### config.mk
export PLATFORM = asap7
export DESIGN_NAME = nbit_serial_sub
export DESIGN_NICKNAME = d
export VERILOG_FILES = /design/src/rtl/nbit_serial_sub_pkg.sv /design/src/rtl/nbit_serial_sub_fs.sv /design/src/rtl/nbit_serial_sub.sv
export SDC_FILE = /design/constraint.sdc
export NUM_CORES = 1
export LEC_CHECK = 0
export BUFFER_PORTS_ARGS = -buffer_cell BUFx2_ASAP7_75t_R
export CAP_MARGIN = 30
export CORE_MARGIN = 0.5
export CORE_UTILIZATION = 50
export CORNER = BC
export DETAILED_ROUTE_END_ITERATION = 16
export HOLD_SLACK_MARGIN = 8.0
export PLACE_DENSITY = 0.76
export REMOVE_ABC_BUFFERS = 1
export SYNTH_ARGS = -nofsm -noshare
export SYNTH_HDL_FRONTEND = slang
export SYNTH_SLANG_ARGS = --single-unit
### constraint.sdc
# times in ps, capacitances in fF
create_clock -name clk -period 200 [get_ports clk]
set_clock_uncertainty 20 [all_clocks]
set_input_delay 30 -clock clk [delete_from_list [all_inputs] [get_ports clk]]
set_output_delay 30 -clock clk [all_outputs]
set_load 2 [all_outputs]
### src/rtl/nbit_serial_sub_pkg.sv
// Shared constants for the bit-serial subtractor: default width and FSM state encoding.
package nbit_serial_sub_pkg;

  localparam int DEFAULT_SIZE = 4;

  typedef enum logic [1:0] {
    ST_IDLE = 2'd0,
    ST_RUN  = 2'd1,
    ST_DONE = 2'd2
  } state_e;

endpackage

### src/rtl/nbit_serial_sub_fs.sv
// Single-bit full subtractor: d = a - b - bi, bo = borrow out.
module nbit_serial_sub_fs (
  input  logic a_i,
  input  logic b_i,
  input  logic bi_i,
  output logic d_o,
  output logic bo_o
);

  assign d_o  = a_i ^ b_i ^ bi_i;
  assign bo_o = (~a_i & b_i) | (~a_i & bi_i) | (b_i & bi_i);

endmodule

### src/rtl/nbit_serial_sub.sv
// Bit-serial subtractor: processes one bit per cycle through a single full subtractor.
// state | meaning
// IDLE  | ready, waiting for start; result registers hold the last answer
// RUN   | one bit per cycle, LSB first
// DONE  | one-cycle result-valid pulse
module nbit_serial_sub
  import nbit_serial_sub_pkg::*;
#(
  parameter int SIZE = DEFAULT_SIZE
) (
  input  logic            clk,
  input  logic            rst_n,
  input  logic            start,
  input  logic [SIZE-1:0] a,
  input  logic [SIZE-1:0] b,
  input  logic            bi,
  output logic            ready,
  output logic            busy,
  output logic            done,
  output logic [SIZE-1:0] d,
  output logic [SIZE:0]   bo
);

  localparam int IW = $clog2(SIZE);
  localparam logic [IW-1:0] LAST_IDX = IW'(SIZE - 1);

  state_e            state_q, state_d;
  logic [SIZE-1:0]   a_q, a_d;
  logic [SIZE-1:0]   b_q, b_d;
  logic [SIZE-1:0]   diff_q, diff_d;
  logic [SIZE:0]     borrow_q, borrow_d;
  logic [IW-1:0]     idx_q, idx_d;

  logic [SIZE-1:0]   borrow_in_vec;
  logic              fs_d, fs_bo;

  // Borrow into bit k lives at borrow_q[k]; the low slice keeps the index width exact.
  assign borrow_in_vec = borrow_q[SIZE-1:0];

  nbit_serial_sub_fs fs (
    .a_i  (a_q[idx_q]),
    .b_i  (b_q[idx_q]),
    .bi_i (borrow_in_vec[idx_q]),
    .d_o  (fs_d),
    .bo_o (fs_bo)
  );

  always_ff @(posedge clk or negedge rst_n) begin
    if (!rst_n) begin
      state_q  <= ST_IDLE;
      a_q      <= '0;
      b_q      <= '0;
      diff_q   <= '0;
      borrow_q <= '0;
      idx_q    <= '0;
    end else begin
      state_q  <= state_d;
      a_q      <= a_d;
      b_q      <= b_d;
      diff_q   <= diff_d;
      borrow_q <= borrow_d;
      idx_q    <= idx_d;
    end
  end

  always_comb begin
    state_d = state_q;
    case (state_q)
      ST_IDLE: if (start) state_d = ST_RUN;
      ST_RUN:  if (idx_q == LAST_IDX) state_d = ST_DONE;
      ST_DONE: state_d = ST_IDLE;
      default: state_d = ST_IDLE;
    endcase
  end

  always_comb begin
    a_d      = a_q;
    b_d      = b_q;
    diff_d   = diff_q;
    borrow_d = borrow_q;
    idx_d    = idx_q;
    case (state_q)
      ST_IDLE: begin
        if (start) begin
          a_d      = a;
          b_d      = b;
          diff_d   = '0;
          borrow_d = {{SIZE{1'b0}}, bi};
          idx_d    = '0;
        end
      end
      ST_RUN: begin
        for (int k = 0; k < SIZE; k++) begin
          if (idx_q == IW'(k)) begin
            diff_d[k]     = fs_d;
            borrow_d[k+1] = fs_bo;
          end
        end
        // Index parks on the last bit rather than wrapping.
        if (idx_q != LAST_IDX) idx_d = idx_q + 1'b1;
      end
      default: ;
    endcase
  end

  always_comb begin
    ready = (state_q == ST_IDLE);
    busy  = (state_q == ST_RUN);
    done  = (state_q == ST_DONE);
  end

  assign d  = diff_q;
  assign bo = borrow_q;

endmodule

==> results.cfg, run 1 <==
[clocking]
worstSkewPairLatency_ps = 36
path_clk_slew_ps = 28
htreeDepth = 1
cts-root-buf = BUFx2
cts_sinks = 21
cts_buffers = 3
cts_buffer_depth = 2
cts_tree = built

[synthesis]
syn_inst = 133
yosys.area_share.simple = 0.242
synth_warnings = 1
ys_seq_area_frac = 0.400
synth_xor_area_frac = 0
syn_area_um2 = 19.9
synth_comb_area_leader = compound AO/OA/AOI/OAI gates
synth-seq-cells = 21
synth_fa_ha_area_frac = 0.00660
synth_compound_area_frac = 0.287
synth_cell_types = 27
avgSynthCellArea_um2 = 0.150

[placement]
dp_cells = 231
gp_congestion = 0.475
numPortBuffers = 23
place_area_um2 = 24.8
dp_hpwl_um = 272

[critical_path]
startpoint_type = register
crit_path_end_kind = register
worstPathCellList = INVx3, AO211x2, AO211x2, AND5x1, OR3x2
crit_type = register to register
crit_path_max_fanout = 10
required_ps = 204
arrival_ps = 220
cp_common_cell = AO211x2
slowest_stage = DFFASRHQNx1
max_stage_delay_ps = 60

[sta]
drv_slew = 0
hold_violations = 0
relSlewSlack = 0.793
max_freq_mhz = 4640
setup_tns_ps = -85.1
setup_viol = 8
layout_setup_ws_ps = -15.6
grt_setup_unrepaired = true
tightest_slew_ps = 66.2
timing.final.crit_period_ps = 216
fin_crit_sh = 1.08
worst_hold_slack_ps = 12.2

[cells_and_area]
drive_gt1_frac = 0.533
final_cells = 271
fin_nets = 238
n_antenna_cell = 0
final_cell_area_um2 = 28.8
final_cell_mix = 53 x BUFx2, 21 x DFFASRHQNx1, 21 x TIEHIx1
fill_cells = 187
area_growth_pct = 44.6
fin_util = 0.739
final_common_cell = BUFx2

[drt]
drc = 0
ant_nets = 0
wl_per_cell_um = 1.41
wirelength_um = 382
drt-initial-drc-count = 31
vias_per_cell = 5.71
first_pass_iters = 2
vias = 1548

[power]
p_leak_nw = 15.1
irDropWorstVdd_uv = 13100
p_per_area_mw_per_mm2 = 49700

[global_route]
grt_pass1_vias = 1523
grt_pass1_wl_um = 634
grt_usage = 0.0988
grt_max_degree = 22
overflow = 0

[floorplan]
core_um2 = 38.9
die_y_um = 7.31
die_width_um = 7.31
die-area_um2 = 53.4
fp-row-count = 23
initial_utilization = 0.511
io_pins = 24

[hold_path]
worstHoldPathType = input port to asynchronous set/reset pin

[status]
status = finished with violations
violations = negative setup slack

[run]
maxCapViolCount = 0
==> flip-flops by register name, indices dropped and copies added (netlist names) <==
signal / cells
b_q: 4
bo: 5
d: 4
state_q: 2
a_q: 4
idx_q: 2
==> layout make-up <==
type	count	area, um2	area share
multi-input combinational	90	11.0	0.382
sequential	21	7.96	0.277
timing repair buffer	75	6.42	0.223
tap	46	1.34	0.0467
tie	21	0.919	0.0319
inverter	14	0.671	0.0233
clock buffer	4	0.452	0.0157
==> cells in the mapped netlist, drive strengths merged <==
cell       count  area share
AO31           2       0.023
OAI21          1      0.0059
DFFASRHQN     21        0.40
AND5           7       0.041
OR3            5       0.025
AND2          15       0.069
INV           14       0.032
MAJ            1      0.0066
AO21          12       0.053
AO211          8       0.094
OA211          2       0.012
NAND2          5       0.022
OR2            1      0.0059
AOI211         5       0.044
NOR2          14       0.062
AND3           1      0.0044
NOR3           1      0.0081
OAI22          4       0.029
AND4           1      0.0051
TIEHI          1      0.0022
OA21           5       0.026
BUF            7       0.030
==> power by group <==
group / total (mW) / internal, mW / switching, mW
logic: 1.00 / 0.545 / 0.455
clock network: 0.105 / 0.0543 / 0.0509
registers: 0.323 / 0.247 / 0.0755
==> final timing paths <==
path / start / cells past startpoint / end / slack, ps
max in group asynchronous: rst_n / 4 / d[0]$_DFFE_PN0P_ / 131
max: idx_q[0]$_DFFE_PN0P_ / 5 / d[3]$_DFFE_PN0P_ / -16
min reg2reg: bo[4]$_DFFE_PN0P_ / 1 / bo[4]$_DFFE_PN0P_ / 21
min in group clk: start / 4 / idx_q[1]$_DFFE_PN0P_ / 16
min: rst_n / 4 / state_q[0]$_DFFE_PN0P_ / 12
max reg2reg: idx_q[0]$_DFFE_PN0P_ / 5 / d[3]$_DFFE_PN0P_ / -16
==> per-layer routing <==
layer	vias to the layer above	routed length [um]	track usage
M1	630	-	-
M2	832	133	0.195
M3	68	207	0.215
M4	18	26	0.0238
M5	0	14	0.0479
M6	0	0	0
M7	-	0	0
==> logic make-up after synthesis <==
group / after synthesis
other: 1
and+or+nand+nor: 50
adders and majority gates: 1
DFF: 21
buffers and inverters: 21
AOI/OAI and AO/OA: 39
==> critical path: cells and delay by family (launching register included) <==
kind                   cells  cell delay (ps)
and+or+nand+nor            2               43
buffers and inverters      1               22
DFF                        1               60
AOI/OAI and AO/OA          2               55
==> metrics by stage <==
step	power [mW]	worst slack [ps]
2_1_floorplan	0.954	-38.9
3_5_place_dp	1.17	-7.35
6_report	1.43	-15.6
5_1_grt	1.48	-17.9
4_1_cts	1.35	-11.5
3_3_place_gp	1.15	-5.11
==> timing repair <==
item                                   4_1_cts  5_1_grt
setup endpoints to repair                    9       11
pin swaps                                    1       13
setup buffers                                1        5
resized for setup                            7       15
hold buffers                                30        0
endpoints found under the hold margin       30        0
No activity file was read; power rests on OpenSTA's default activity.
==> inputs of run 2 (changes only) <==
Settings changed: ABC_AREA from default to 1.
==> run 2 against run 1 <==
Net effect: combinational power shrank 15%; critical path type unchanged; fmax grew 5.9%; routed wire length shrank 15%; count of clock-buffer cells in the layout is the same; register-to-register slack gained 12 ps; via count shrank 11%; critical path depth grew 5; final area shrank 14%; the flow still finishes with violations (negative setup slack); area after synthesis shrank 6.7%.
==> results.cfg, run 2 <==
[clocking]
cts_buffers = 3
path_clk_slew_ps = 26
worstSkewPairLatency_ps = 35
cts_sinks = 21
cts_buffer_depth = 2
htreeDepth = 1
cts_tree = built
cts-root-buf = BUFx2

[power]
p_per_area_mw_per_mm2 = 51100
p_sw_frac = 0.483
p_clk_frac = 0.059
irDropWorstVdd_uv = 12500
totalPowerFinal_mw = 1.27
pwr-share-seq = 0.272
internal_power_mw = 0.657
p_leak_nw = 11.9
p_comb_frac = 0.669
power.switching_mw = 0.613

[global_route]
globalRoutem2Util = 0.192
grt_util_m4 = 0.0185
top_usage_layer = M2
grt_max_degree = 22
grt_usage = 0.0888
grt_pass1_vias = 1392
grt_util_m3 = 0.191
overflow = 0
grt_pass1_wl_um = 562

[cells_and_area]
area_growth_pct = 33.9
drive_gt1_frac = 0.355
final_cell_mix = 50 x BUFx2, 23 x NOR2x1, 21 x DFFASRHQNx1, 21 x TIEHIx1, 19 x INVx1
final_common_cell = BUFx2
largest_register_ffs = 5
fill_cells = 211
n_antenna_cell = 0
fin_nets = 224
final_cells = 255

[drt]
vias_per_cell = 5.43
drc = 0
first_pass_iters = 2
ant_nets = 0
drt-initial-drc-count = 12
wirelength_um = 324
wl_per_cell_um = 1.27
vias = 1385

[synthesis]
netlist_top_cells_count = 24 x NOR2x1, 21 x DFFASRHQNx1, 20 x INVx1
syn_inst = 137
synth_warnings = 1
netlist_top_cells_area = DFFASRHQNx1 43%, NOR2x1 11%, AOI21x1 9.4%
synth_most_common_cell = NOR2x1
syn_area_um2 = 18.6
async_flop_share = 1.00
synth_cell_types = 23
synth-seq-cells = 21
synth_top_area_frac = 0.429
synth_top_flop_cell = DFFASRHQNx1
avgSynthCellArea_um2 = 0.135
ys_seq_area_frac = 0.429
yosysTopAreaCell = DFFASRHQNx1

[hold_path]
worst_hold_path.endpoint = b_q[0]$_DFFE_PN0P_
worstHoldPathType = input port to register
hp-start = b[0]
hold_depth = 4

[placement]
gp_congestion = 0.473
dp_hpwl_um = 234
numPortBuffers = 23
dp_cells = 224

[critical_path]
crit_path_max_fanout = 6
r2r_cells = 10
arrival_ps = 206
rr_startpoint = idx_q[0]$_DFFE_PN0P_
crit_type = register to register
startpoint_type = register
required_ps = 202
r2r_end = bo[1]$_DFFE_PN0P_
crit_path_end_kind = register
r2r_slack_ps = -4

[sta]
grt_setup_unrepaired = true
timing.final.crit_period_ps = 204
setup_viol = 7
tightest_slew_ps = 67.1
fin_crit_sh = 1.02
drv_slew = 0
max_freq_mhz = 4910
relSlewSlack = 0.790
layout_setup_ws_ps = -3.67
hold_violations = 0

[status]
violations = negative setup slack
status = finished with violations

[floorplan]
die_width_um = 7.09
die-area_um2 = 50.3
initial_utilization = 0.517
fp-row-count = 22
die_y_um = 7.09
io_pins = 24
core_um2 = 35.9

[run]
maxCapViolCount = 0
[run 2: worst max path at each step]
stage                         startpoint           endpoint  slack (ps)  cells past startpoint
finish              idx_q[0]$_DFFE_PN0P_  bo[1]$_DFFE_PN0P_          -4                     10
global route        idx_q[0]$_DFFE_PN0P_  bo[2]$_DFFE_PN0P_         -10                     10
CTS                 idx_q[0]$_DFFE_PN0P_  bo[1]$_DFFE_PN0P_          -1                      9
detailed placement  idx_q[0]$_DFFE_PN0P_  bo[1]$_DFFE_PN0P_        -0.1                     10
global placement    idx_q[0]$_DFFE_PN0P_  bo[1]$_DFFE_PN0P_           2                     10
floorplan           idx_q[0]$_DFFE_PN0P_  bo[1]$_DFFE_PN0P_         -35                      9
[run 2: layout make-up]
cell class / instances / area, um2 / area share
inverters: 22 / 1.08 / 0.0434
repair buffers: 55 / 4.37 / 0.176
multi-input cells: 88 / 8.94 / 0.360
well taps: 44 / 1.28 / 0.0516
clock buffers: 4 / 0.292 / 0.0117
flip-flops and latches: 21 / 7.96 / 0.320
tie cells: 21 / 0.919 / 0.0370
[run 2: repair_timing]
item	in CTS	in global routing
cloned	1	0
hold endpoints to repair	32	0
endpoints found under the setup margin	8	8
resized for setup	5	1
hold buffers	23	0
setup buffers	3	0
pin swaps	10	2
[run 2: metrics by stage]
step / cell area, um2 / TNS (ps) / worst slack [ps] / hold slack [ps] / utilization
floorplan: 18.7 / -263 / -34.9 / -6.90 / -
global placement: 22.3 / 0 / 1.96 / 20.5 / 0.621
detailed placement: 22.3 / -0.138 / -0.138 / 21.1 / 0.621
CTS: 24.8 / -5.54 / -1.32 / 8.64 / 0.691
global route: 24.8 / -66.4 / -9.91 / 8.02 / 0.692
finish: 24.8 / -15.8 / -3.67 / 8.78 / 0.692
[run 2: metal layers]
| metal | routed length, um | up-vias |
|---|---|---|
| M4 | 17 | 17 |
| M1 | - | 551 |
| M2 | 120 | 767 |
| M3 | 173 | 50 |
| M6 | 0 | 0 |
| M5 | 11 | 0 |
| M7 | 0 | - |
[run 2: critical path, cell delays in order, from the launching register on]
cell and delay (ps):
DFFASRHQNx1 49, BUFx6f 19, INVx6 8, NAND2x2 10, NAND2x2 9, INVx2 8
NOR2x2 10, NAND2x2 13, NAND2x1 7, AO21x2 25, AOI21x1 11
[run 2: power groups by stage]
stage	Sequential, mW	Clock (mW)	Combinational, mW
finish	0.345	0.0751	0.850
floorplan	0.380	0	0.615
CTS	0.345	0.0754	0.849
global placement	0.345	0	0.787
detailed placement	0.346	0	0.798
global route	0.350	0.0791	0.888
[run 2: cells by family (layout without fill, tap and decap cells)]
family | count (synthesis) | in the layout | share of synthesized area
buf+inv | 27 | 81 | 0.0935
flops | 21 | 21 | 0.429
simple gates | 51 | 51 | 0.263
other cells | 1 | 21 | 0.00236
compound gates | 37 | 37 | 0.212
==> inputs of run 3 (changes only) <==
Settings changed: BUFFER_PORTS_ARGS -buffer_cell BUFx2_ASAP7_75t_R to default, DONT_BUFFER_PORTS from default to 1, PLACE_DENSITY 0.76 to 0.7.
==> run 3 against run 2 <==
Net effect: the flow still finishes with violations (negative setup slack); register-to-register slack about the same; utilization is 2.2 points lower; sequential power increased by 1%; critical path depth down 1; global-route usage decreased by 0.072 points; sequential share of layout area rose by 1.0 points; via count shrank 7.3%; sequential cell count unchanged; setup slack improved by 0.53 ps; routed wire length decreased by 2.8%; critical path type unchanged.
==> results.cfg, run 3 (synthesis results as in run 2) <==
[cells_and_area]
final_cells = 245
fin_util = 0.670
final_cell_mix = 38 x BUFx2, 22 x NOR2x1, 21 x DFFASRHQNx1, 21 x TIEHIx1, 19 x INVx1
largest_register_ffs = 5
fin_nets = 214
n_antenna_cell = 0
drive_gt1_frac = 0.323
fill_cells = 199
final_common_cell = BUFx2
area_growth_pct = 29.7

[drt]
wirelength_um = 315
wl_per_cell_um = 1.29
ant_nets = 0
vias_per_cell = 5.24
drc = 0
vias = 1284
first_pass_iters = 3
drt-initial-drc-count = 15

[clocking]
worstSkewPairLatency_ps = 34
htreeDepth = 1
cts_tree = built
cts_buffers = 3
cts-root-buf = BUFx2
path_clk_slew_ps = 26
cts_sinks = 21
cts_buffer_depth = 2

[placement]
numPortBuffers = 0
dp_cells = 202
dp_hpwl_um = 220
gp_congestion = 0.477
post-place-ws_ps = -1.21

[floorplan]
io_pins = 24
die_width_um = 7.09
die-area_um2 = 50.3
fp-row-count = 22
die_y_um = 7.09
initial_utilization = 0.517
core_um2 = 35.9

[status]
status = finished with violations
violations = negative setup slack

[sta]
layout_setup_ws_ps = -3.14
timing.final.crit_period_ps = 203
max_freq_mhz = 4920
relSlewSlack = 0.789
hold_violations = 0
grt_setup_unrepaired = true
fin_crit_sh = 1.02
setup_viol = 8
drv_slew = 0
tightest_slew_ps = 67.4

[critical_path]
crit_type = register to register
cp_common_cell = NAND2x1
max_stage_delay_ps = 49
slowest_stage = DFFASRHQNx1
required_ps = 202
crit_path_end_kind = register
crit_path_max_fanout = 8
startpoint_type = register
worstPathCellList = BUFx6f, INVx6, NOR2x2, OAI21x1, NAND2x1, NAND2x2, NAND2x1, AO21x2, AOI21x1
arrival_ps = 205

[global_route]
grt_max_degree = 22
grt_pass1_wl_um = 554
grt_usage = 0.0881
overflow = 0
grt_util_m3 = 0.186
top_usage_layer = M2
grt_util_m4 = 0.0236
globalRoutem2Util = 0.196
grt_pass1_vias = 1330

[power]
p_leak_nw = 11.3
p_per_area_mw_per_mm2 = 52300
irDropWorstVdd_uv = 12600

[run]
maxCapViolCount = 0

[hold_path]
worstHoldPathType = input port to register
==> run 3: final timing paths <==
path	slack, ps	endpoint	from	cells past startpoint
worst max-delay path	-3	bo[4]$_DFFE_PN0P_	idx_q[0]$_DFFE_PN0P_	9
max in group asynchronous	127	a_q[1]$_DFFE_PN0P_	rst_n	4
worst min register to register	34	d[3]$_DFFE_PN0P_	d[3]$_DFFE_PN0P_	3
worst min-delay path	9	b_q[2]$_DFFE_PN0P_	b[2]	4
worst max register to register	-3	bo[4]$_DFFE_PN0P_	idx_q[0]$_DFFE_PN0P_	9
min in group asynchronous	17	bo[2]$_DFFE_PN0P_	rst_n	4
==> run 3: metrics by stage <==
| stage | hold slack (ps) | power, mW | setup TNS, ps | cell area (um2) |
|---|---|---|---|---|
| floorplan | -6.90 | 0.995 | -263 | 18.7 |
| CTS | 8.67 | 1.24 | -19.6 | 23.8 |
| global route | 8.25 | 1.31 | -69.6 | 24.1 |
| detailed placement | -6.56 | 1.08 | -6.22 | 20.6 |
| finish | 8.84 | 1.26 | -14.0 | 24.1 |
| global placement | -6.49 | 1.07 | 0 | 20.6 |
==> run 3: timing repair <==
action                                  in CTS  in global routing
gates resized for setup                      5                  1
pin swaps                                    5                  3
endpoints found under the setup margin       8                  8
cloned                                       0                  0
hold buffers                                34                  0
endpoints found under the hold margin       33                  0
setup buffers                                2                  3
==> run 3: layout make-up <==
| type | instances | area (um2) | share of cell area |
|---|---|---|---|
| tie | 21 | 0.919 | 0.0382 |
| tap | 44 | 1.28 | 0.0533 |
| inverter | 22 | 1.06 | 0.0442 |
| clock buffer | 4 | 0.292 | 0.0121 |
| multi-input combinational | 88 | 9.00 | 0.374 |
| sequential | 21 | 7.96 | 0.331 |
| timing repair buffer | 45 | 3.56 | 0.148 |
==> run 3: per-layer routing <==
metal / part of all wire / routed length (um)
M6: 0 / 0
M3: 0.52 / 163
M2: 0.39 / 122
M4: 0.057 / 18
M7: 0 / 0
M5: 0.032 / 10
==> run 3: where the power goes <==
| group | internal, mW | total, mW | switching (mW) | leakage (nW) |
|---|---|---|---|---|
| logic | 0.344 | 0.837 | 0.492 | 8.73 |
| registers | 0.281 | 0.349 | 0.0673 | 2.44 |
| clock network | 0.0268 | 0.0746 | 0.0477 | 0.174 |
| total | 0.653 | 1.26 | 0.607 | 11.3 |
==> run 3: worst max-delay path: cells and delay by family (launching register included) <==
| kind | cells | cell delay [ps] |
|---|---|---|
| AO/OA/AOI/OAI | 3 | 45 |
| buffers and inverters | 2 | 33 |
| flip-flops | 1 | 49 |
| AND/OR/NAND/NOR | 4 | 41 |
